Note: the PDK is modified. The flow below ran on IHP SG13G2 with a modified .lib file, in which the cells' delays, pin capacitances and power were randomly rescaled. The results are therefore not those of the original IHP SG13G2. The other PDK files (.lef, .gds, wire RC) are unchanged.

$ cat src/rtl/line_fill_engine.sv
//------------------------------------------------------------------------------
// Module   : line_fill_engine
// Brief    : Read-side AXI burst engine. Accepts one cache-line fill request,
//            issues a single INCR burst of BEATS beats on AR, assembles the R
//            beats into one line and returns it on a valid/ready port.
// Revision : 1.0 - initial release
//------------------------------------------------------------------------------
`default_nettype none

module line_fill_engine #(
  parameter int                    ID_WIDTH   = 13,
  parameter int                    ADDR_WIDTH = 64,
  parameter int                    DATA_WIDTH = 64,
  parameter int                    BEATS      = 16,
  parameter logic [ID_WIDTH-1:0]   REQ_ID     = '0
) (
  input  logic                         clk,
  input  logic                         reset,

  // Fill request from the cache bus arbiter
  input  logic                         req_valid,
  output logic                         req_ready,
  input  logic [ADDR_WIDTH-1:0]        req_addr,

  // Assembled line back to the arbiter
  output logic                         resp_valid,
  input  logic                         resp_ready,
  output logic [DATA_WIDTH*BEATS-1:0]  resp_data,
  output logic                         resp_err,

  // AXI read address channel
  output logic [ID_WIDTH-1:0]          m_axi_arid,
  output logic [ADDR_WIDTH-1:0]        m_axi_araddr,
  output logic [7:0]                   m_axi_arlen,
  output logic [2:0]                   m_axi_arsize,
  output logic [1:0]                   m_axi_arburst,
  output logic                         m_axi_arlock,
  output logic [3:0]                   m_axi_arcache,
  output logic [2:0]                   m_axi_arprot,
  output logic                         m_axi_arvalid,
  input  logic                         m_axi_arready,

  // AXI read data channel
  input  logic [ID_WIDTH-1:0]          m_axi_rid,
  input  logic [DATA_WIDTH-1:0]        m_axi_rdata,
  input  logic [1:0]                   m_axi_rresp,
  input  logic                         m_axi_rlast,
  input  logic                         m_axi_rvalid,
  output logic                         m_axi_rready
);

  //----------------------------------------------------------------------------
  // Derived constants
  //----------------------------------------------------------------------------
  // Beat counter width; a one-beat line still gets a 1-bit counter.
  localparam int c_BEAT_BITS   = (BEATS > 1) ? $clog2(BEATS) : 1;
  // Byte offset bits inside one line (7 for 16 x 64-bit beats).
  localparam int c_OFFSET_BITS = $clog2(BEATS * DATA_WIDTH / 8);
  // AXI size encoding of one beat (bytes per beat as a power of two).
  localparam int c_ARSIZE      = $clog2(DATA_WIDTH / 8);

  localparam logic [c_BEAT_BITS-1:0] c_LAST_BEAT = c_BEAT_BITS'(BEATS - 1);
  localparam logic [ADDR_WIDTH-1:0]  c_LINE_MASK = {ADDR_WIDTH{1'b1}} << c_OFFSET_BITS;

  //----------------------------------------------------------------------------
  // State encoding
  //----------------------------------------------------------------------------
  localparam logic [1:0] S_IDLE = 2'd0;  // waiting for a fill request
  localparam logic [1:0] S_ADDR = 2'd1;  // AR beat outstanding
  localparam logic [1:0] S_DATA = 2'd2;  // collecting R beats
  localparam logic [1:0] S_RESP = 2'd3;  // line waiting for the consumer

  logic [1:0]             r_state;
  logic [1:0]             w_next_state;

  logic [ADDR_WIDTH-1:0]  r_araddr;
  logic [c_BEAT_BITS-1:0] r_beat_cnt;
  logic                   r_err;

  logic                   w_req_accept;
  logic                   w_beat_fire;
  logic                   w_last_slot;
  logic                   w_beat_err;
  logic                   w_data_done;

  //----------------------------------------------------------------------------
  // Handshake and beat qualification
  //----------------------------------------------------------------------------
  assign w_req_accept = (r_state == S_IDLE) && req_valid;
  // rready is decoded from S_DATA, so a beat is taken exactly when rvalid
  // arrives while in DATA; beats presented in any other state are ignored.
  assign w_beat_fire  = (r_state == S_DATA) && m_axi_rvalid;
  assign w_last_slot  = (r_beat_cnt == c_LAST_BEAT);

  // A beat is bad if the slave flags an error, answers with a foreign ID, or
  // places rlast anywhere other than the final slot (early or missing).
  assign w_beat_err   = (m_axi_rresp != 2'b00)
                      || (m_axi_rid != REQ_ID)
                      || (m_axi_rlast != w_last_slot);

  // The burst ends on the final slot or on the first rlast, whichever wins;
  // an early rlast leaves the remaining slots holding the previous line.
  assign w_data_done  = w_beat_fire && (w_last_slot || m_axi_rlast);

  //----------------------------------------------------------------------------
  // FSM
  //----------------------------------------------------------------------------
  // State register; reset abandons any burst in flight.
  always_ff @(posedge clk or negedge reset) begin
    if (!reset) begin
      r_state <= S_IDLE;
    end else begin
      r_state <= w_next_state;
    end
  end

  // Next-state decode.
  always_comb begin
    w_next_state = r_state;
    case (r_state)
      S_IDLE: if (req_valid)     w_next_state = S_ADDR;
      S_ADDR: if (m_axi_arready) w_next_state = S_DATA;
      S_DATA: if (w_data_done)   w_next_state = S_RESP;
      S_RESP: if (resp_ready)    w_next_state = S_IDLE;
      default:                   w_next_state = S_IDLE;
    endcase
  end

  // Handshake outputs decoded from state alone, keeping inputs off output paths.
  always_comb begin
    req_ready     = 1'b0;
    m_axi_arvalid = 1'b0;
    m_axi_rready  = 1'b0;
    resp_valid    = 1'b0;
    case (r_state)
      S_IDLE:  req_ready     = 1'b1;
      S_ADDR:  m_axi_arvalid = 1'b1;
      S_DATA:  m_axi_rready  = 1'b1;
      S_RESP:  resp_valid    = 1'b1;
      default: req_ready     = 1'b0;
    endcase
  end

  //----------------------------------------------------------------------------
  // Datapath
  //----------------------------------------------------------------------------
  // Line-aligned address latched on acceptance; held stable through ADDR.
  always_ff @(posedge clk or negedge reset) begin
    if (!reset) begin
      r_araddr <= '0;
    end else if (w_req_accept) begin
      r_araddr <= req_addr & c_LINE_MASK;
    end
  end

  // Beat counter: cleared per fill, advanced per accepted beat, wraps naturally.
  always_ff @(posedge clk or negedge reset) begin
    if (!reset) begin
      r_beat_cnt <= '0;
    end else if (w_req_accept) begin
      r_beat_cnt <= '0;
    end else if (w_beat_fire) begin
      r_beat_cnt <= r_beat_cnt + c_BEAT_BITS'(1);
    end
  end

  // Sticky error flag, cleared when a new fill is accepted.
  always_ff @(posedge clk or negedge reset) begin
    if (!reset) begin
      r_err <= 1'b0;
    end else if (w_req_accept) begin
      r_err <= 1'b0;
    end else if (w_beat_fire) begin
      r_err <= r_err | w_beat_err;
    end
  end

  // One register per beat slot; a slot only changes when its beat arrives, so
  // the previous line persists until overwritten by the next fill.
  for (genvar gi = 0; gi < BEATS; gi++) begin : g_slot
    logic [DATA_WIDTH-1:0] r_slot;

    // Capture the beat whose counter value selects this slot.
    always_ff @(posedge clk or negedge reset) begin
      if (!reset) begin
        r_slot <= '0;
      end else if (w_beat_fire && (r_beat_cnt == c_BEAT_BITS'(gi))) begin
        r_slot <= m_axi_rdata;
      end
    end

    assign resp_data[gi*DATA_WIDTH +: DATA_WIDTH] = r_slot;
  end

  //----------------------------------------------------------------------------
  // Output assignments
  //----------------------------------------------------------------------------
  assign resp_err      = r_err;

  assign m_axi_arid    = REQ_ID;
  assign m_axi_araddr  = r_araddr;
  assign m_axi_arlen   = 8'(BEATS - 1);
  assign m_axi_arsize  = 3'(c_ARSIZE);
  assign m_axi_arburst = 2'b01;
  assign m_axi_arlock  = 1'b0;
  assign m_axi_arcache = 4'b0000;
  assign m_axi_arprot  = 3'b000;

endmodule

`default_nettype wire

$ cat config.mk
export PLATFORM = ihp-sg13g2
export DESIGN_NAME = line_fill_engine
export DESIGN_NICKNAME = d
export VERILOG_FILES = /design/src/rtl/line_fill_engine.sv
export SDC_FILE = /design/constraint.sdc
export NUM_CORES = 1
export LEC_CHECK = 0
export ABC_AREA = 1
export BUFFER_PORTS_ARGS = -buffer_cell sg13g2_buf_4
export CORE_ASPECT_RATIO = 0.9
export CORE_MARGIN = 20
export CORE_UTILIZATION = 45
export CTS_CLUSTER_DIAMETER = 150
export DETAILED_ROUTE_END_ITERATION = 12
export LIB_FILES = /design/modified/sg13g2_stdcell_typ_1p20V_25C.lib
export PLACE_DENSITY = 0.72
export SETUP_SLACK_MARGIN = 0.2
export SLEW_MARGIN = 20
export SYNTH_ARGS = -nofsm -noshare
export SYNTH_HDL_FRONTEND = slang
export SYNTH_SLANG_ARGS = --single-unit
$ cat constraint.sdc
create_clock -name clk -period 1.8 [get_ports clk]
set_input_delay 0.09 -clock clk [delete_from_list [all_inputs] [get_ports clk]]
set_output_delay 0.09 -clock clk [all_outputs]
set_load 0.05 [all_outputs]
$ cat ihp-sg13g2_excerpts/config.mk
# Excerpt of ihp-sg13g2/config.mk
# A value set with ?= is a default, which the design's own settings replace.
export DONT_USE_CELLS += \
sg13g2_lgcp_1 \
sg13g2_sighold \
sg13g2_slgcp_1 \
sg13g2_dfrbp_2
export IO_PLACER_V ?= Metal2
export IO_PLACER_H ?= Metal3
export MIN_ROUTING_LAYER    ?= Metal2
export MAX_ROUTING_LAYER    ?= Metal5
$ cat ihp-sg13g2_excerpts/tech.lef
# Excerpt of ihp-sg13g2/lef/sg13g2_tech.lef
LAYER Metal1
  TYPE ROUTING ;
  DIRECTION HORIZONTAL ;
  PITCH 0.42 ;
  WIDTH 0.16 ;
END Metal1
LAYER Metal2
  TYPE ROUTING ;
  DIRECTION VERTICAL ;
  PITCH 0.48 ;
  WIDTH 0.20 ;
END Metal2
LAYER Metal3
  TYPE ROUTING ;
  DIRECTION HORIZONTAL ;
  PITCH 0.42 ;
  WIDTH 0.20 ;
END Metal3
LAYER Metal4
  TYPE ROUTING ;
  DIRECTION VERTICAL ;
  PITCH 0.48 ;
  WIDTH 0.20 ;
END Metal4
LAYER Metal5
  TYPE ROUTING ;
  DIRECTION HORIZONTAL ;
  PITCH 0.42 ;
  WIDTH 0.20 ;
END Metal5
# Excerpt of ihp-sg13g2/lef/sg13g2_stdcell.lef
SITE CoreSite
  CLASS CORE ;
  SIZE 0.48 BY 3.78 ;
END CoreSite
$ cat ihp-sg13g2_excerpts/setRC.tcl
# Excerpt of ihp-sg13g2/setRC.tcl
# Resistance in kohm and capacitance in pF, per um of wire. Final timing uses extracted values instead.
set_layer_rc -layer Metal2 -resistance 2.53519E-03 -capacitance 1.69121E-04
set_layer_rc -layer Metal3 -resistance 1.54329E-03 -capacitance 1.82832E-04
set_layer_rc -layer Metal4 -resistance 6.31424E-04 -capacitance 1.66454E-04
set_layer_rc -layer Metal5 -resistance 6.84051E-04 -capacitance 8.57431E-05
set_wire_rc -signal -resistance 2.07259E-03 -capacitance 1.73072E-04
set_wire_rc -clock -resistance 2.48603E-03 -capacitance 1.44812E-04
$ cat ihp-sg13g2_excerpts/modified/cells.lib
/* Modified .lib (not the original IHP SG13G2 values) */
/* An excerpt, not the whole library; the values are the modified ones that the flow read. Cells:
   for some kinds of gate, the type with the most total area after synthesis of the first run. It
   also covers part of the worst setup path after synthesis of the first run. Delay tables are given
   for some arcs of that path, cut to the rows and columns near its slews and loads. Of an arc's
   conditions, only those that set its delay on the path are kept. Further tables are examples, with
   their first few index points only. Other cells, attributes and tables are omitted. */
/* /design/modified/sg13g2_stdcell_typ_1p20V_25C.lib (modified) */
library (sg13g2_stdcell_typ_1p20V_25C) {
  delay_model : table_lookup;
  capacitive_load_unit (1,pf);
  leakage_power_unit : "1pW";
  time_unit : "1ns";
  voltage_unit : "1V";
  input_threshold_pct_fall : 50;
  input_threshold_pct_rise : 50;
  nom_voltage : 1.2;
  output_threshold_pct_fall : 50;
  output_threshold_pct_rise : 50;
  slew_lower_threshold_pct_fall : 20;
  slew_lower_threshold_pct_rise : 20;
  slew_upper_threshold_pct_fall : 80;
  slew_upper_threshold_pct_rise : 80;
  power_lut_template (POWER_7x7ds1) {
    variable_1 : input_transition_time;
    variable_2 : total_output_net_capacitance;
  }
  lu_table_template (TIMING_DELAY_7x7ds1) {
    variable_1 : input_net_transition;
    variable_2 : total_output_net_capacitance;
  }
  power_lut_template (passive_POWER_7x1ds1) {
    variable_1 : input_transition_time;
  }
  cell (sg13g2_a21oi_1) {
    area : 9.072;
    cell_leakage_power : 270.166;
    pin (Y) {
      direction : "output";
      function : "!((A1*A2)+B1)";
      max_capacitance : 0.3;
    }
    pin (A1) {
      direction : "input";
      capacitance : 0.00301392;
    }
    pin (A2) {
      direction : "input";
      capacitance : 0.00304949;
    }
    pin (B1) {
      direction : "input";
      capacitance : 0.00287829;
    }
  }
  cell (sg13g2_a22oi_1) {
    area : 10.8486;
    pin (Y) {
      direction : "output";
      function : "!((A1*A2)+(B1*B2))";
      max_capacitance : 0.3;
      timing () {
        related_pin : "A1";
        timing_sense : negative_unate;
        timing_type : combinational;
        when : "(A2 * B1)";
        cell_fall (TIMING_DELAY_7x7ds1) {
          index_1 ("0.3294, 0.6408");
          index_2 ("0.001, 0.0234, 0.039");
          values ( \
            "0.106389, 0.236994, 0.303969", \
            "0.140468, 0.31311, 0.397091" \
          );
        }
      }
    }
    pin (A1) {
      direction : "input";
      capacitance : 0.00310361;
    }
    pin (A2) {
      direction : "input";
      capacitance : 0.00309569;
    }
    pin (B1) {
      direction : "input";
      capacitance : 0.00303787;
    }
    pin (B2) {
      direction : "input";
      capacitance : 0.00301539;
    }
  }
  cell (sg13g2_buf_4) {
    area : 14.5152;
    cell_leakage_power : 590.37;
    pin (X) {
      direction : "output";
      function : "A";
      max_capacitance : 1.2;
      timing () {
        related_pin : "A";
        timing_sense : positive_unate;
        timing_type : combinational;
        cell_rise (TIMING_DELAY_7x7ds1) {
          index_1 ("0.0186, 0.0966");
          index_2 ("0.001, 0.0936");
          values ( \
            "0.053147, 0.109854", \
            "0.0844215, 0.142015" \
          );
        }
      }
    }
    pin (A) {
      direction : "input";
      capacitance : 0.00370215;
    }
  }
  cell (sg13g2_dfrbpq_1) {
    area : 48.9888;
    cell_leakage_power : 1102.71;
    pin (Q) {
      direction : "output";
      function : "IQ";
      max_capacitance : 0.3;
      timing () {
        related_pin : "CLK";
        timing_sense : non_unate;
        timing_type : rising_edge;
        cell_rise (TIMING_DELAY_7x7ds1) {
          index_1 ("0.0186, 0.0966");
          index_2 ("0.0234, 0.039, 0.0648");
          values ( \
            "0.217125, 0.259575, 0.330007", \
            "0.254508, 0.297071, 0.367153" \
          );
        }
      }
    }
    pin (CLK) {
      direction : "input";
      capacitance : 0.00199417;
      internal_power () {
        rise_power (passive_POWER_7x1ds1) {
          index_1 ("0.0186, 0.0966");
          values ( \
            "0.00916884, 0.00884821" \
          );
        }
      }
    }
    pin (D) {
      direction : "input";
      capacitance : 0.00102213;
    }
    pin (RESET_B) {
      direction : "input";
      capacitance : 0.0036624;
    }
    ff (IQ,IQN) {
      clear : "RESET_B'";
      clocked_on : "CLK";
      next_state : "D";
    }
  }
  cell (sg13g2_inv_1) {
    area : 5.4432;
    cell_leakage_power : 87.5744;
    pin (Y) {
      direction : "output";
      function : "!(A)";
      max_capacitance : 0.3;
    }
    pin (A) {
      direction : "input";
      capacitance : 0.0030395;
    }
  }
  cell (sg13g2_inv_8) {
    area : 18.144;
    pin (Y) {
      direction : "output";
      function : "!(A)";
      max_capacitance : 2.4;
      timing () {
        related_pin : "A";
        timing_sense : negative_unate;
        timing_type : combinational;
        cell_fall (TIMING_DELAY_7x7ds1) {
          index_1 ("0.0186, 0.0966, 0.174");
          index_2 ("0.001, 0.1872");
          values ( \
            "0.0181683, 0.0824384", \
            "0.0354367, 0.13439", \
            "0.0441405, 0.173088" \
          );
        }
      }
    }
    pin (A) {
      direction : "input";
      capacitance : 0.0237977;
    }
  }
  cell (sg13g2_mux2_1) {
    area : 18.144;
    cell_leakage_power : 374.435;
    pin (X) {
      direction : "output";
      function : "(!S*A0)+(S*A1)";
      max_capacitance : 0.3;
      timing () {
        related_pin : "A0";
        timing_sense : positive_unate;
        timing_type : combinational;
        cell_rise (TIMING_DELAY_7x7ds1) {
          index_1 ("0.0186, 0.0966, 0.174");
          index_2 ("0.001, 0.0234, 0.039");
          values ( \
            "0.0583219, 0.110455, 0.143224", \
            "0.0845385, 0.136917, 0.169757", \
            "0.102379, 0.155416, 0.188362" \
          );
        }
      }
    }
    pin (A0) {
      direction : "input";
      capacitance : 0.00191858;
    }
    pin (A1) {
      direction : "input";
      capacitance : 0.00199038;
    }
    pin (S) {
      direction : "input";
      capacitance : 0.00348471;
    }
  }
  cell (sg13g2_nand2_1) {
    area : 7.2576;
    cell_leakage_power : 153.554;
    pin (Y) {
      direction : "output";
      function : "!(A*B)";
      max_capacitance : 0.3;
      timing () {
        related_pin : "A";
        timing_sense : negative_unate;
        timing_type : combinational;
        cell_rise (TIMING_DELAY_7x7ds1) {
          index_1 ("0.0186, 0.0966, 0.174");
          index_2 ("0.001, 0.0234, 0.039");
          values ( \
            "0.022718, 0.0868603, 0.130096", \
            "0.0437056, 0.129513, 0.174291", \
            "0.0541793, 0.163308, 0.213434" \
          );
        }
      }
      internal_power () {
        related_pin : "B";
        rise_power (POWER_7x7ds1) {
          index_1 ("0.0186, 0.0966");
          index_2 ("0.001, 0.0234");
          values ( \
            "0.00195651, 0.00210449", \
            "0.0018035, 0.00196796" \
          );
        }
      }
    }
    pin (A) {
      direction : "input";
      capacitance : 0.00245304;
    }
    pin (B) {
      direction : "input";
      capacitance : 0.0025314;
    }
  }
  cell (sg13g2_nor2_1) {
    area : 7.2576;
    cell_leakage_power : 140.97;
    pin (Y) {
      direction : "output";
      function : "!(A+B)";
      max_capacitance : 0.3;
      timing () {
        related_pin : "A";
        timing_sense : negative_unate;
        timing_type : combinational;
        cell_rise (TIMING_DELAY_7x7ds1) {
          index_1 ("0.0186, 0.0966, 0.174");
          index_2 ("0.039, 0.0648, 0.108");
          values ( \
            "0.275831, 0.431423, 0.692034", \
            "0.308827, 0.465049, 0.725989", \
            "0.338547, 0.494871, 0.756056" \
          );
        }
      }
    }
    pin (A) {
      direction : "input";
      capacitance : 0.0031319;
    }
    pin (B) {
      direction : "input";
      capacitance : 0.00300663;
    }
  }
  cell (sg13g2_o21ai_1) {
    area : 9.072;
    cell_leakage_power : 267.21;
    pin (Y) {
      direction : "output";
      function : "!((A1+A2)*B1)";
      max_capacitance : 0.3;
      timing () {
        related_pin : "A1";
        timing_sense : negative_unate;
        timing_type : combinational;
        cell_rise (TIMING_DELAY_7x7ds1) {
          index_1 ("0.0186, 0.0966");
          index_2 ("0.001, 0.0234, 0.039");
          values ( \
            "0.0407733, 0.136412, 0.2019", \
            "0.0581625, 0.15618, 0.22184" \
          );
        }
      }
      internal_power () {
        related_pin : "B1";
        rise_power (POWER_7x7ds1) {
          index_1 ("0.0186, 0.0966, 0.174");
          index_2 ("0.001, 0.0234, 0.039");
          values ( \
            "0.00186423, 0.00242956, 0.00242117", \
            "0.00169541, 0.00216974, 0.00221264", \
            "0.00185863, 0.00201051, 0.0021606" \
          );
        }
      }
    }
    pin (A1) {
      direction : "input";
      capacitance : 0.00354013;
    }
    pin (A2) {
      direction : "input";
      capacitance : 0.00350763;
    }
    pin (B1) {
      direction : "input";
      capacitance : 0.00337011;
    }
  }
  cell (sg13g2_or2_1) {
    area : 9.072;
    cell_leakage_power : 238.982;
    pin (X) {
      direction : "output";
      function : "(A+B)";
      max_capacitance : 0.3;
      timing () {
        related_pin : "A";
        timing_sense : positive_unate;
        timing_type : combinational;
        cell_rise (TIMING_DELAY_7x7ds1) {
          index_1 ("0.0186, 0.0966");
          index_2 ("0.001, 0.0234, 0.039");
          values ( \
            "0.03382, 0.0734046, 0.0994644", \
            "0.0561182, 0.0960168, 0.122108" \
          );
        }
      }
    }
    pin (A) {
      direction : "input";
      capacitance : 0.001975;
    }
    pin (B) {
      direction : "input";
      capacitance : 0.0018377;
    }
  }
  cell (sg13g2_tiehi) {
    area : 7.2576;
    cell_leakage_power : 77.2279;
    pin (L_HI) {
      direction : "output";
      function : "1";
    }
  }
  cell (sg13g2_xnor2_1) {
    area : 14.5152;
    cell_leakage_power : 514.185;
    pin (Y) {
      direction : "output";
      function : "!(A^B)";
      max_capacitance : 0.3;
      timing () {
        related_pin : "A";
        timing_sense : non_unate;
        timing_type : combinational;
        cell_rise (TIMING_DELAY_7x7ds1) {
          index_1 ("0.0186, 0.0966");
          index_2 ("0.001, 0.0234");
          values ( \
            "0.0495005, 0.169638", \
            "0.0745634, 0.198911" \
          );
        }
      }
    }
    pin (A) {
      direction : "input";
      capacitance : 0.00449743;
    }
    pin (B) {
      direction : "input";
      capacitance : 0.00407065;
    }
  }
}
(results with the modified .lib)
; ---- Yosys cells after proc, flatten, opt, wreduce, memory -nomap -nowiden
; Cells that the tools add are included.
[totals]
ff_bits = 1088
inputBits = 150
[op_classes]
addsub = 1
n_eq_ne = 23
n_mux = 13
bitwise_logic = 1
reduce_logical = 28
[op_table]
columns = cell, n
row1 = "4-bit == test, second input constant", 8
row2 = 1-bit logical AND, 19
row3 = "4-bit by 3-bit == test with 1-bit output, second input constant", 4
row4 = 13-bit nonzero test, 1
row5 = "4-bit by 2-bit == test with 1-bit output, second input constant", 2
row6 = 2-bit two-way mux, 4
row7 = 4-bit two-way mux, 2
row8 = "2-bit != test, second input constant", 4
row9 = 2-bit one-hot mux with 4 select lines, 1
row10 = 1-bit two-way mux, 6
row11 = "4-bit by 1-bit adder with 4-bit output, second input constant", 1
row12 = "2-bit == test, second input constant", 2
row13 = "4-bit by 1-bit == test with 1-bit output, second input constant", 1
row14 = 4-bit logical NOT, 1
row15 = 4-bit AND reduction, 1
row16 = 2-bit nonzero test, 2
row17 = 1-bit logical OR, 3
row18 = "2-bit by 1-bit == test with 1-bit output, second input constant", 1
row19 = 2-bit logical NOT, 1
row20 = 1-bit != test, 1
row21 = 1-bit bitwise OR, 1

; ---- Longest topological paths before layout
; Gate-level depths: netlist of the first run.
[depth]
word_depth = 6
ltp_mapped = 11
depth_no_buf = 7

; ---- Worst setup path after synthesis of the first run
; No wires, ideal clock.
[synth_path]
path_kind = register to register
start = reg r_state[0]
end = reg r_state[1]
setup_ns = 0.122
arrival_ns = 0.887
required_ns = 1.678
setup_slack_ns = 0.791
path_stages_with_launch = 5
n_path_buf = 0
synth_period_minus_slack_ns = 1.009
cell_sequence = dfrbpq_1 > inv_8 > nor2_1 > a22oi_1 > a21oi_1
[synth_between]
elab_chain_len = 5
[synth_rtl]
columns = item, line
row1 = "start, declared", 73  ; logic [1:0] r_state;
row2 = "start signal, assigned", 113  ; r_state <= w_next_state;
row3 = 2-bit == test, "92, 120"
row4 = 1-bit logical AND, 92  ; assign w_beat_fire = (r_state == S_DATA) && m_axi_rvalid;
row5 = 1-bit logical AND, 103  ; assign w_data_done = w_beat_fire && (w_last_slot || m_axi_rlast);
row6 = 2-bit != test (no source line), n/a
row7 = 4-bit AND reduction (no source line), n/a
; Several ways; a longest one is shown, not always the timed one.
; A chain may end at the register's enable or synchronous reset.

; ---- Worst setup path in the final report of the first run
[layout_path]
start = reg r_state[0]
end = reg g_slot[11].r_slot[44]
[layout_between]
elab_chain_len = 3
[layout_rtl]
columns = item, line
row1 = 2-bit == test, 92
row2 = 1-bit logical AND, 92
row3 = 1-bit logical AND, 187  ; end else if (w_beat_fire && (r_beat_cnt == c_BEAT_BITS'(gi))) begin
row4 = "end signal, assigned", 188  ; r_slot <= m_axi_rdata;
row5 = "end, declared", 181  ; logic [DATA_WIDTH-1:0] r_slot;
; Every way passes these cells.

; ---- Use of the excerpt's cells after synthesis of the first run
[synth_cell_usage]
columns = cell_type, n, total_area_um2
row1 = dfrbpq_1, 1088, 53299.8
row2 = o21ai_1, 1476, 13390.3
row3 = nand2_1, 591, 4289.2
row4 = buf_4, 154, 2235.3
row5 = mux2_1, 57, 1034.2
row6 = inv_1, 72, 391.9
row7 = or2_1, 29, 263.1
row8 = a21oi_1, 4, 36.3
row9 = nor2_1, 4, 29.0
row10 = a22oi_1, 2, 21.7
row11 = inv_8, 1, 18.1
row12 = xnor2_1, 1, 14.5
row13 = tiehi, 1, 7.3
row14 = other types (11), 262, 2503.9
row15 = total, 3742, 77534.7

; ---- Worst setup path after synthesis of the first run, arc by arc
; No wires, ideal clock.
[synth_path_start]
path_kind = register to register
launch_clk_at_ns = 0.0000
[synth_arcs]
columns = cell_type, pins, edges, input_slew_ns, load_cap_pF, cell_delay_ns
row1 = dfrbpq_1, CLK -> Q, rise -> rise, 0.0000, 0.0303, 0.2270
row2 = inv_8, A -> Y, rise -> fall, 0.1282, 0.0168, 0.0484
row3 = nor2_1, A -> Y, fall -> rise, 0.0338, 0.0562, 0.3859
row4 = a22oi_1, A1 -> Y, rise -> fall, 0.4940, 0.0064, 0.1609
row5 = a21oi_1, A1 -> Y, fall -> rise, 0.1181, 0.0010, 0.0652
[synth_capture]
arrival_ns = 0.8874
required_ns = 1.6784
setup_slack_ns = 0.7909

(results with the modified .lib)
==> reports/results.ini, run 1 <==
[sta]
period_needed_ns = 1.42
drv_slew = 0
drv_fanout = 1
max_freq_ghz = 0.702
rsz0062_at_grt = no
hold_viol = 0
period_share_pct = 79.1
clock-skew-final_ns = 0.00860
finalSetupTns_ns = 0
final-setup-viol-count = 0
worst_pin_slew_ns = 0.611
slew_headroom_pct = 75.6

[clock_tree]
cts_tree = built
clk_latency_ns = 0.30
clk_path_buf_depth = 4
numCtsBuffers = 185
cts_sinks = 1088
clk_pin_slew_ns = 0.02
h-tree-depth = 5
cts-root-buf = buf_16

[finish]
final_util_pct = 62.9
drive_gt1_share_pct = 26.6
antenna_cells = 0
syn2layout_area_growth_pct = 38.0
layout.nets = 5799
fillers = 7809

[floorplan]
nWellTaps = 0
die_x_um = 478
io_pins = 1277
num_rows = 103
die_y_um = 434
die_area_um2 = 207000
initial_utilization_pct = 45.5
core_um2 = 170000

[setup_path]
timing.rr.end = g_slot[11].r_slot[44]
required_ns = 1.98
start_kind = register
reg2regPathDepth = 10
crit_arrival_ns = 1.60
critical_path.endpoint_type = register
crit_path_start = r_state[0]
cp-endpoint = g_slot[11].r_slot[44]
worstSetupPathType = register to register
crit_fanout = 8
regToRegSetupSlack_ns = 0.38
regToRegStartpoint = r_state[0]

[synthesis]
yosys-top-cells-count = o21ai_1, dfrbpq_1, nand2_1
synth_largest_area_cell = dfrbpq_1
synth_cells = 3742
ys_seq_area_share_pct = 68.7
synth_area_leaders = dfrbpq_1, o21ai_1, nand2_1, buf_4, buf_1
yosysMostFrequentCell = o21ai_1
ys_types = 24
yosysTopAreaCellShare_pct = 68.7
yosysWarnings = 1
netlist_area_um2 = 77500
syn_area_per_cell_um2 = 20.7
synthFlopType = dfrbpq_1
synth-seq-cells = 1088

[drt]
drtIter0Drc = 2493
wl_per_cell_um = 45.3
viasPerCell = 6.60
wl_um = 256000
drtAntennaViolNets = 0
post-route-drc-count = 0
via_count = 37310
drt_pass1_iterations = 7

[run]
cap_viol_max_count = 0

[min_path]
hold_path.class = input pin to register

[global_routing]
grt_pass1_vias = 36908
grt_pass1_wl_um = 346000
gr-max-usage-layer = Metal2
grt_start_max_net_pins = 17
grt_overflow = 0
grt_usage_pct = 15.2
use_metal2_pct = 34.5
antenna_found_initial = 2
grtUsagemetal3_pct = 26.6
metal4_usage_pct = 0.431

[placement]
gp_congestion = 0.637
numPortBuffers = 1228
hpwl_um = 203000

[pwr]
peakVddDrop_uv = 41900
power_density_nw_per_um2 = 865
p_leak_nw = 7640

[outcome]
status = finished, violations left
violations = max-fanout violations

## what timing repair did
item,CTS,global route
resized for setup,0,0
endpoints found under the setup margin,0,35
setup buffers,0,7
hold endpoints to repair,93,1
hold buffers,77,1
## power by group
group / switching [mW] / internal, mW
Sequential: 3.23 / 36.1
Clock: 6.92 / 15.0
Combinational: 21.6 / 9.72
## area by class of cell
cell class                      count  area [um^2]  share of cell area [%]
Clock buffer                      193         8750                    8.18
Inverter                           74          421                   0.393
Multi-Input combinational cell   2177        19200                    17.9
Sequential cell                  1088        53300                    49.8
Tie cell                           41          298                   0.278
Timing Repair Buffer             2082        25000                    23.4
## layer usage
metal / part of all wire [%] / wire length [um]
Metal3: 48 / 124000
Metal4: 3.6 / 9270
Metal2: 48 / 122000
Metal5: 0.27 / 697
## through the flow
step / std cells / area (um^2) / power (mW) / worst slack (ns) / hold WS, ns
after floorplan: 3781 / 77800 / 56.1 / 0.791 / 0.185
after global placement: 5377 / 96900 / 69.4 / 0.304 / 0.240
after detailed placement: 5377 / 96900 / 70.0 / 0.283 / 0.241
after CTS: 5647 / 107000 / 91.9 / 0.288 / 0.000885
after global routing: 5655 / 107000 / 94.8 / 0.206 / 0.00180
final: 5655 / 107000 / 92.6 / 0.376 / 0.0801
## sequential cells by signal (all words and copies together) (netlist names)
register	cells
resp_err	1
g_slot.r_slot	1024
r_state	2
r_beat_cnt	4
m_axi_araddr	57
## logic make-up (layout without fill, tap and decap cells)
group / count (synthesis) / count (layout) / share of synthesized area, %
AOI/OAI and AO/OA: 1482 / 1482 / 17.3
other: 2 / 41 / 0.0187
DFF: 1088 / 1088 / 68.7
and+or+nand+nor: 637 / 637 / 6.07
xor gates and xnor gates: 1 / 1 / 0.0187
muxes: 57 / 57 / 1.33
buffers and inverters: 475 / 2349 / 6.47
## critical path, cell delays in order (launching register included)
cell and delay (ns):
dfrbpq_1 0.25, inv_8 0.05, nand3_1 0.06, buf_1 0.10
inv_4 0.05, nand2_1 0.05, or2_1 0.29, buf_1 0.19
buf_1 0.16, nand2_1 0.08, o21ai_1 0.02
## layout by cell type (no fill, tap or decap), drive strengths merged
cell / n
nand2b: 4
nand4: 1
mux2: 57
inv: 74
tielo: 34
nor2: 5
a22oi: 2
dlygate4sd3: 78
buf: 2197
tiehi: 7
o21ai: 1476
xnor2: 1
nand2: 594
dfrbpq: 1088
or2: 29
nand3: 4
a21oi: 4
## worst min path at each step
stage,from,end,slack [ns],depth (start not counted)
floorplan,reset,g_slot[0].r_slot[0],0.19,0
global placement,req_addr[45],m_axi_araddr[45],0.24,2
detailed placement,req_addr[43],m_axi_araddr[43],0.24,2
CTS,reset,g_slot[12].r_slot[33],0.0009,3
global route,m_axi_rdata[22],g_slot[11].r_slot[22],0.002,3
finish,resp_ready,r_state[1],0.08,4
No activity file was read; power rests on OpenSTA's default activity.
==> run 2: changes to the inputs <==
--- a/config.mk
+++ b/config.mk
@@ -13,7 +13,7 @@
 export CTS_CLUSTER_DIAMETER = 150
 export DETAILED_ROUTE_END_ITERATION = 12
 export LIB_FILES = /design/modified/sg13g2_stdcell_typ_1p20V_25C.lib
-export PLACE_DENSITY = 0.72
+export PLACE_DENSITY = 0.75
 export SETUP_SLACK_MARGIN = 0.2
 export SLEW_MARGIN = 20
 export SYNTH_ARGS = -nofsm -noshare
==> constraint.sdc (replaced) <==
create_clock -name clk -period 1.2 [get_ports clk]
set_input_delay 0.06 -clock clk [delete_from_list [all_inputs] [get_ports clk]]
set_output_delay 0.06 -clock clk [all_outputs]
set_load 0.05 [all_outputs]
(results with the modified .lib)
==> run 2 against run 1 <==
  * The flow finishes with violations (max-fanout violations, negative setup slack)
  * Largest cell class unchanged
  * Routed wire length increased by 13%
  * Combinational power rose by 59%
  * Non-clock buffer count rose by 221
  * Die area stayed put
  * Sequential cell count is the same
  * Critical path depth unchanged
  * Core utilization up 5.9 points
  * Sequential share of layout area shrank 4.3 points
  * Clock power is 52% higher
  * Cell count increased by 3.9%
  * Maximum frequency grew 17%
==> reports/results.ini, run 2 (synthesis results as in run 1) <==
[finish]
top_register = g_slot.r_slot
mostFrequentLayoutCells = o21ai_1, buf_4, dfrbpq_1
final_common_cell = o21ai_1
drive_gt1_share_pct = 35.0
finalNonFillerCells = 5876
syn2layout_area_growth_pct = 51.0
largest_reg_flops = 1024
layout.nets = 6020
final_util_pct = 68.8
antenna_cells = 0
fillers = 6602

[global_routing]
grt_usage_pct = 16.1
grt_pass1_wl_um = 368000
grt_pass1_vias = 38566
grt_overflow = 0
grt_start_max_net_pins = 17
antenna_found_initial = 2

[sta]
final-setup-viol-count = 6
final.setup.worst_slack_ns = -0.0192
period_needed_ns = 1.22
max_freq_ghz = 0.820
drv_slew = 0
hold_viol = 0
worst_pin_slew_ns = 0.526
period_share_pct = 102
rsz0062_at_grt = yes
slew_headroom_pct = 79.0
drv_fanout = 1
clock-skew-final_ns = 0.0135

[floorplan]
die_x_um = 478
initial_utilization_pct = 45.5
num_rows = 103
io_pins = 1277
die_y_um = 434
die_area_um2 = 207000
core_um2 = 170000
nWellTaps = 0

[drt]
top_layer_used = Metal5
wl_um = 289000
viasPerCell = 7.08
drt_pass1_iterations = 5
drtIter0Drc = 3810
wl_metal2_um = 135000
wl_per_cell_um = 49.2
post-route-drc-count = 0
drtAntennaViolNets = 0
via_count = 41607
metal3WireLength_um = 131000
wl_metal4_um = 21100

[setup_path]
critical_path.endpoint_type = register
worstSetupPathType = register to register
crit_slowest_cell = dfrbpq_2
crit_arrival_ns = 1.38
start_kind = register
path_delay_family = simple AND/OR/NAND/NOR gates
required_ns = 1.36
crit_fanout = 7
worstPathCellList = inv_8, nand3_1, buf_2, nor2_2, nand2_2, buf_2, or2_2, buf_8, buf_1, o21ai_1
critPathMostFrequentCell = buf_2
slowest_delay_ns = 0.20
crit_buf_inv = 5

[pwr]
peakVddDrop_uv = 28300
power_frac_comb_pct = 34.9
p_int_mw = 93.0
p_leak_nw = 7370
power_density_nw_per_um2 = 1220
clkPwrFrac_pct = 23.2
pwr-share-seq_pct = 41.9
p_sw_mw = 50.0
sw_frac_of_total_pct = 35.0

[placement]
dpl.cell_count = 5512
gp_congestion = 0.644
numPortBuffers = 1228
hpwl_um = 209000
dp_slack_ns = -0.156

[clock_tree]
cts_sinks = 1088
h-tree-depth = 5
clk_pin_slew_ns = 0.02
clk_path_buf_depth = 4
cts-root-buf = buf_16
clk_latency_ns = 0.31
numCtsBuffers = 185
cts_tree = built

[min_path]
hold_path.class = input pin to register

[outcome]
violations = max-fanout violations, negative setup slack
status = finished, violations left

[run]
cap_viol_max_count = 0

run 2: power groups by stage:
stage          sequential, mW  combinational [mW]  clock (mW)
3_5_place_dp             59.3                46.5           0
4_1_cts                  59.3                47.5        32.6
2_1_floorplan            75.7                8.48           0
5_1_grt                  60.4                51.4        34.1
6_report                 60.0                49.9        33.2
3_3_place_gp             59.0                45.8           0
run 2: final timing paths:
| check | start | end | slack (ns) | cells after the start |
|---|---|---|---|---|
| min | m_axi_rdata[4] | g_slot[0].r_slot[4] | 0.06 | 3 |
| min in group asynchronous | reset | g_slot[1].r_slot[46] | 0.15 | 2 |
| min reg2reg | g_slot[2].r_slot[4] | g_slot[2].r_slot[4] | 0.25 | 2 |
| max reg2reg | r_state[0] | g_slot[2].r_slot[20] | -0.02 | 10 |
| max in group asynchronous | reset | g_slot[5].r_slot[48] | 0.47 | 5 |
| max | r_state[0] | g_slot[2].r_slot[20] | -0.02 | 10 |
run 2: tightest hold or removal path, cell delays in order:
cell and delay, ns:
buf_4 0.04, inv_1 0.15, o21ai_1 0.06
run 2: layer usage:
layer | vias up | track usage [%]
Metal2 | 20869 | 36.6
Metal4 | 193 | 0.971
Metal5 | - | 0.109
Metal3 | 2688 | 27.7
Metal1 | 17857 | -
run 2: area by class of cell:
type / instances / area [um^2] / area share (%)
sequential: 1088 / 53300 / 45.5
clock buffer: 193 / 8750 / 7.48
inverter: 74 / 421 / 0.360
tie: 41 / 298 / 0.254
timing repair buffer: 2303 / 34500 / 29.5
multi-input combinational: 2177 / 19800 / 16.9
run 2: metrics by stage:
step / power, mW / TNS, ns / cell area, um^2 / hold WS, ns
finish: 143 / -0.0587 / 117000 / 0.0561
global route: 146 / -5.89 / 117000 / 0.00436
CTS: 139 / 0 / 112000 / 0.00229
detailed placement: 106 / -8.71 / 99200 / 0.211
global placement: 105 / -0.199 / 99200 / 0.210
floorplan: 84.2 / 0 / 77800 / 0.155
run 2: what timing repair did:
action | 4_1_cts | 5_1_grt
pin swaps | 19 | 32
hold buffers | 80 | 1
endpoints found under the hold margin | 100 | 3
setup buffers | 38 | 52
resized for setup | 362 | 471
endpoints found under the setup margin | 1047 | 1074
==> run 3: changes to the inputs <==
--- a/config.mk
+++ b/config.mk
@@ -7,7 +7,7 @@
 export LEC_CHECK = 0
 export ABC_AREA = 1
 export BUFFER_PORTS_ARGS = -buffer_cell sg13g2_buf_4
-export CORE_ASPECT_RATIO = 0.9
+export CORE_ASPECT_RATIO = 0.7
 export CORE_MARGIN = 20
 export CORE_UTILIZATION = 45
 export CTS_CLUSTER_DIAMETER = 150
(results with the modified .lib)
==> run 3 against run 2 <==
  * Power fell by 0.80%
  * Sequential power barely moved
  * Count of clock-buffer cells in the layout did not move
  * Clock skew rose by 0.0035 ns
  * The run still ends with max-fanout violations, negative setup slack unresolved
  * Non-clock buffer count fell by 29
  * Routed wire length fell by 5.5%
==> reports/results.ini, run 3 (synthesis results as in run 1) <==
[floorplan]
num_rows = 91
die_y_um = 387
die_x_um = 536
core_um2 = 171000
initial_utilization_pct = 45.5
io_pins = 1277
nWellTaps = 0
die_area_um2 = 208000

[finish]
seqCellArea_um2 = 53300
multi_input_area_um2 = 19800
final_common_cell = o21ai_1
layout.nets = 5991
antenna_cells = 0
largest_reg_flops = 1024
top_register = g_slot.r_slot
drive_gt1_share_pct = 34.8
mostFrequentLayoutCells = o21ai_1, buf_4, dfrbpq_1
finalNonFillerCells = 5847
fillers = 6815
syn2layout_area_growth_pct = 49.4

[drt]
via_count = 39470
drt_pass1_iterations = 5
drtAntennaViolNets = 0
top_layer_used = Metal5
metal3WireLength_um = 133000
wl_um = 273000
wl_metal2_um = 126000
wl_per_cell_um = 46.7
drtIter0Drc = 3222
post-route-drc-count = 0
viasPerCell = 6.75
wl_metal4_um = 11900

[sta]
hold_ws_ns = 0.0856
clock-skew-final_ns = 0.0169
drv_slew = 0
period_share_pct = 102
final-setup-viol-count = 12
max_freq_ghz = 0.820
period_needed_ns = 1.22
drv_fanout = 1
final.setup.worst_slack_ns = -0.0203
rsz0062_at_grt = yes
worst_pin_slew_ns = 0.510
hold_viol = 0
slew_headroom_pct = 79.7
finalSetupTns_ns = -0.151

[global_routing]
grt_start_max_net_pins = 17
grt_overflow = 0
antenna_found_initial = 0
grt_pass1_vias = 37889
grt_pass1_wl_um = 357000
grt_usage_pct = 15.7

[clock_tree]
cts-root-buf = buf_16
cts_sinks = 1088
clk_pin_slew_ns = 0.02
clk_latency_ns = 0.31
h-tree-depth = 5
numCtsBuffers = 185
clk_path_buf_depth = 4
cts_tree = built

[setup_path]
timing.rr.end = g_slot[14].r_slot[54]
start_kind = register
critical_path.endpoint_type = register
required_ns = 1.37
reg2regPathDepth = 12
worstSetupPathType = register to register
cp-endpoint = g_slot[14].r_slot[54]
crit_fanout = 8
regToRegStartpoint = r_state[0]
crit_arrival_ns = 1.39
crit_path_start = r_state[0]
regToRegSetupSlack_ns = -0.02

[placement]
dpl.cell_count = 5478
numPortBuffers = 1228
gp_congestion = 0.640
hpwl_um = 207000

[pwr]
p_sw_mw = 49.0
power_density_nw_per_um2 = 1230
clkPwrFrac_pct = 23.2
p_int_mw = 92.9
sw_frac_of_total_pct = 34.6
peakVddDrop_uv = 62600
p_leak_nw = 7430
pwr-share-seq_pct = 42.5
power_frac_comb_pct = 34.3

[run]
cap_viol_max_count = 0

[outcome]
violations = max-fanout violations, negative setup slack
status = finished, violations left

[min_path]
hold_path.class = input pin to register

==> run 3: cell count changes in the layout (fill, tap and decap cells not counted), sizes merged <==
cell,before,now
buf,2415,2361
dlygate4sd3,81,106
==> run 3: area by class of cell <==
cell class	instances	area share [%]
Sequential cell	1088	46.0
Clock buffer	193	7.56
Inverter	74	0.363
Timing Repair Buffer	2274	28.7
Tie cell	41	0.257
Multi-Input combinational cell	2177	17.1
==> run 3: worst max-delay path: stages (launching register included) <==
cell      delay [ns]
dfrbpq_2        0.20
inv_8           0.03
nand3_1         0.12
buf_2           0.10
inv_4           0.04
buf_8           0.05
nand2b_1        0.08
buf_4           0.08
or2_2           0.12
buf_8           0.07
buf_16          0.06
buf_16          0.05
o21ai_1         0.08
==> run 3: what timing repair did <==
action | CTS | global route
cloned | 0 | 0
pin swaps | 2 | 14
resized for setup | 200 | 420
setup buffers | 19 | 51
hold buffers | 106 | 0
endpoints found under the setup margin | 1054 | 1086
hold endpoints to repair | 175 | 0
==> run 3: power by group through the flow <==
stage          Sequential [mW]  Clock, mW  Combinational [mW]
4_1_cts                   59.7       32.6                46.8
3_5_place_dp              59.7          0                46.1
6_report                  60.3       33.0                48.6
5_1_grt                   60.8       34.1                50.3
2_1_floorplan             75.7          0                8.48
3_3_place_gp              59.5          0                45.4
==> run 3: routing by layer <==
metal   vias to the layer above  track usage [%]
Metal5                        -            0.231
Metal4                      170            0.381
Metal2                    19605             34.3
Metal3                     1908             28.3
Metal1                    17787                -
==> run 3: worst min-delay path by stage <==
stage	slack, ns	from	to	cells after the start
after floorplan	0.16	reset	g_slot[0].r_slot[0]	0
after global placement	0.21	req_addr[46]	m_axi_araddr[46]	2
after detailed placement	0.21	req_addr[22]	m_axi_araddr[22]	2
after CTS	0.002	m_axi_rdata[1]	g_slot[15].r_slot[1]	3
after global routing	0.01	m_axi_rdata[1]	g_slot[2].r_slot[1]	3
final	0.09	m_axi_rdata[1]	g_slot[15].r_slot[1]	3
==> run 3: stage by stage <==
step / util [%] / total power [mW] / cell area, um^2 / worst slack [ns]
final: 67.9 / 142 / 116000 / -0.0203
after global routing: 67.9 / 145 / 116000 / -0.0811
after CTS: 65.5 / 139 / 112000 / 0.0270
after detailed placement: 58.3 / 106 / 99500 / -0.171
after global placement: 58.3 / 105 / 99400 / -0.165
after floorplan: - / 84.2 / 77800 / 0.224
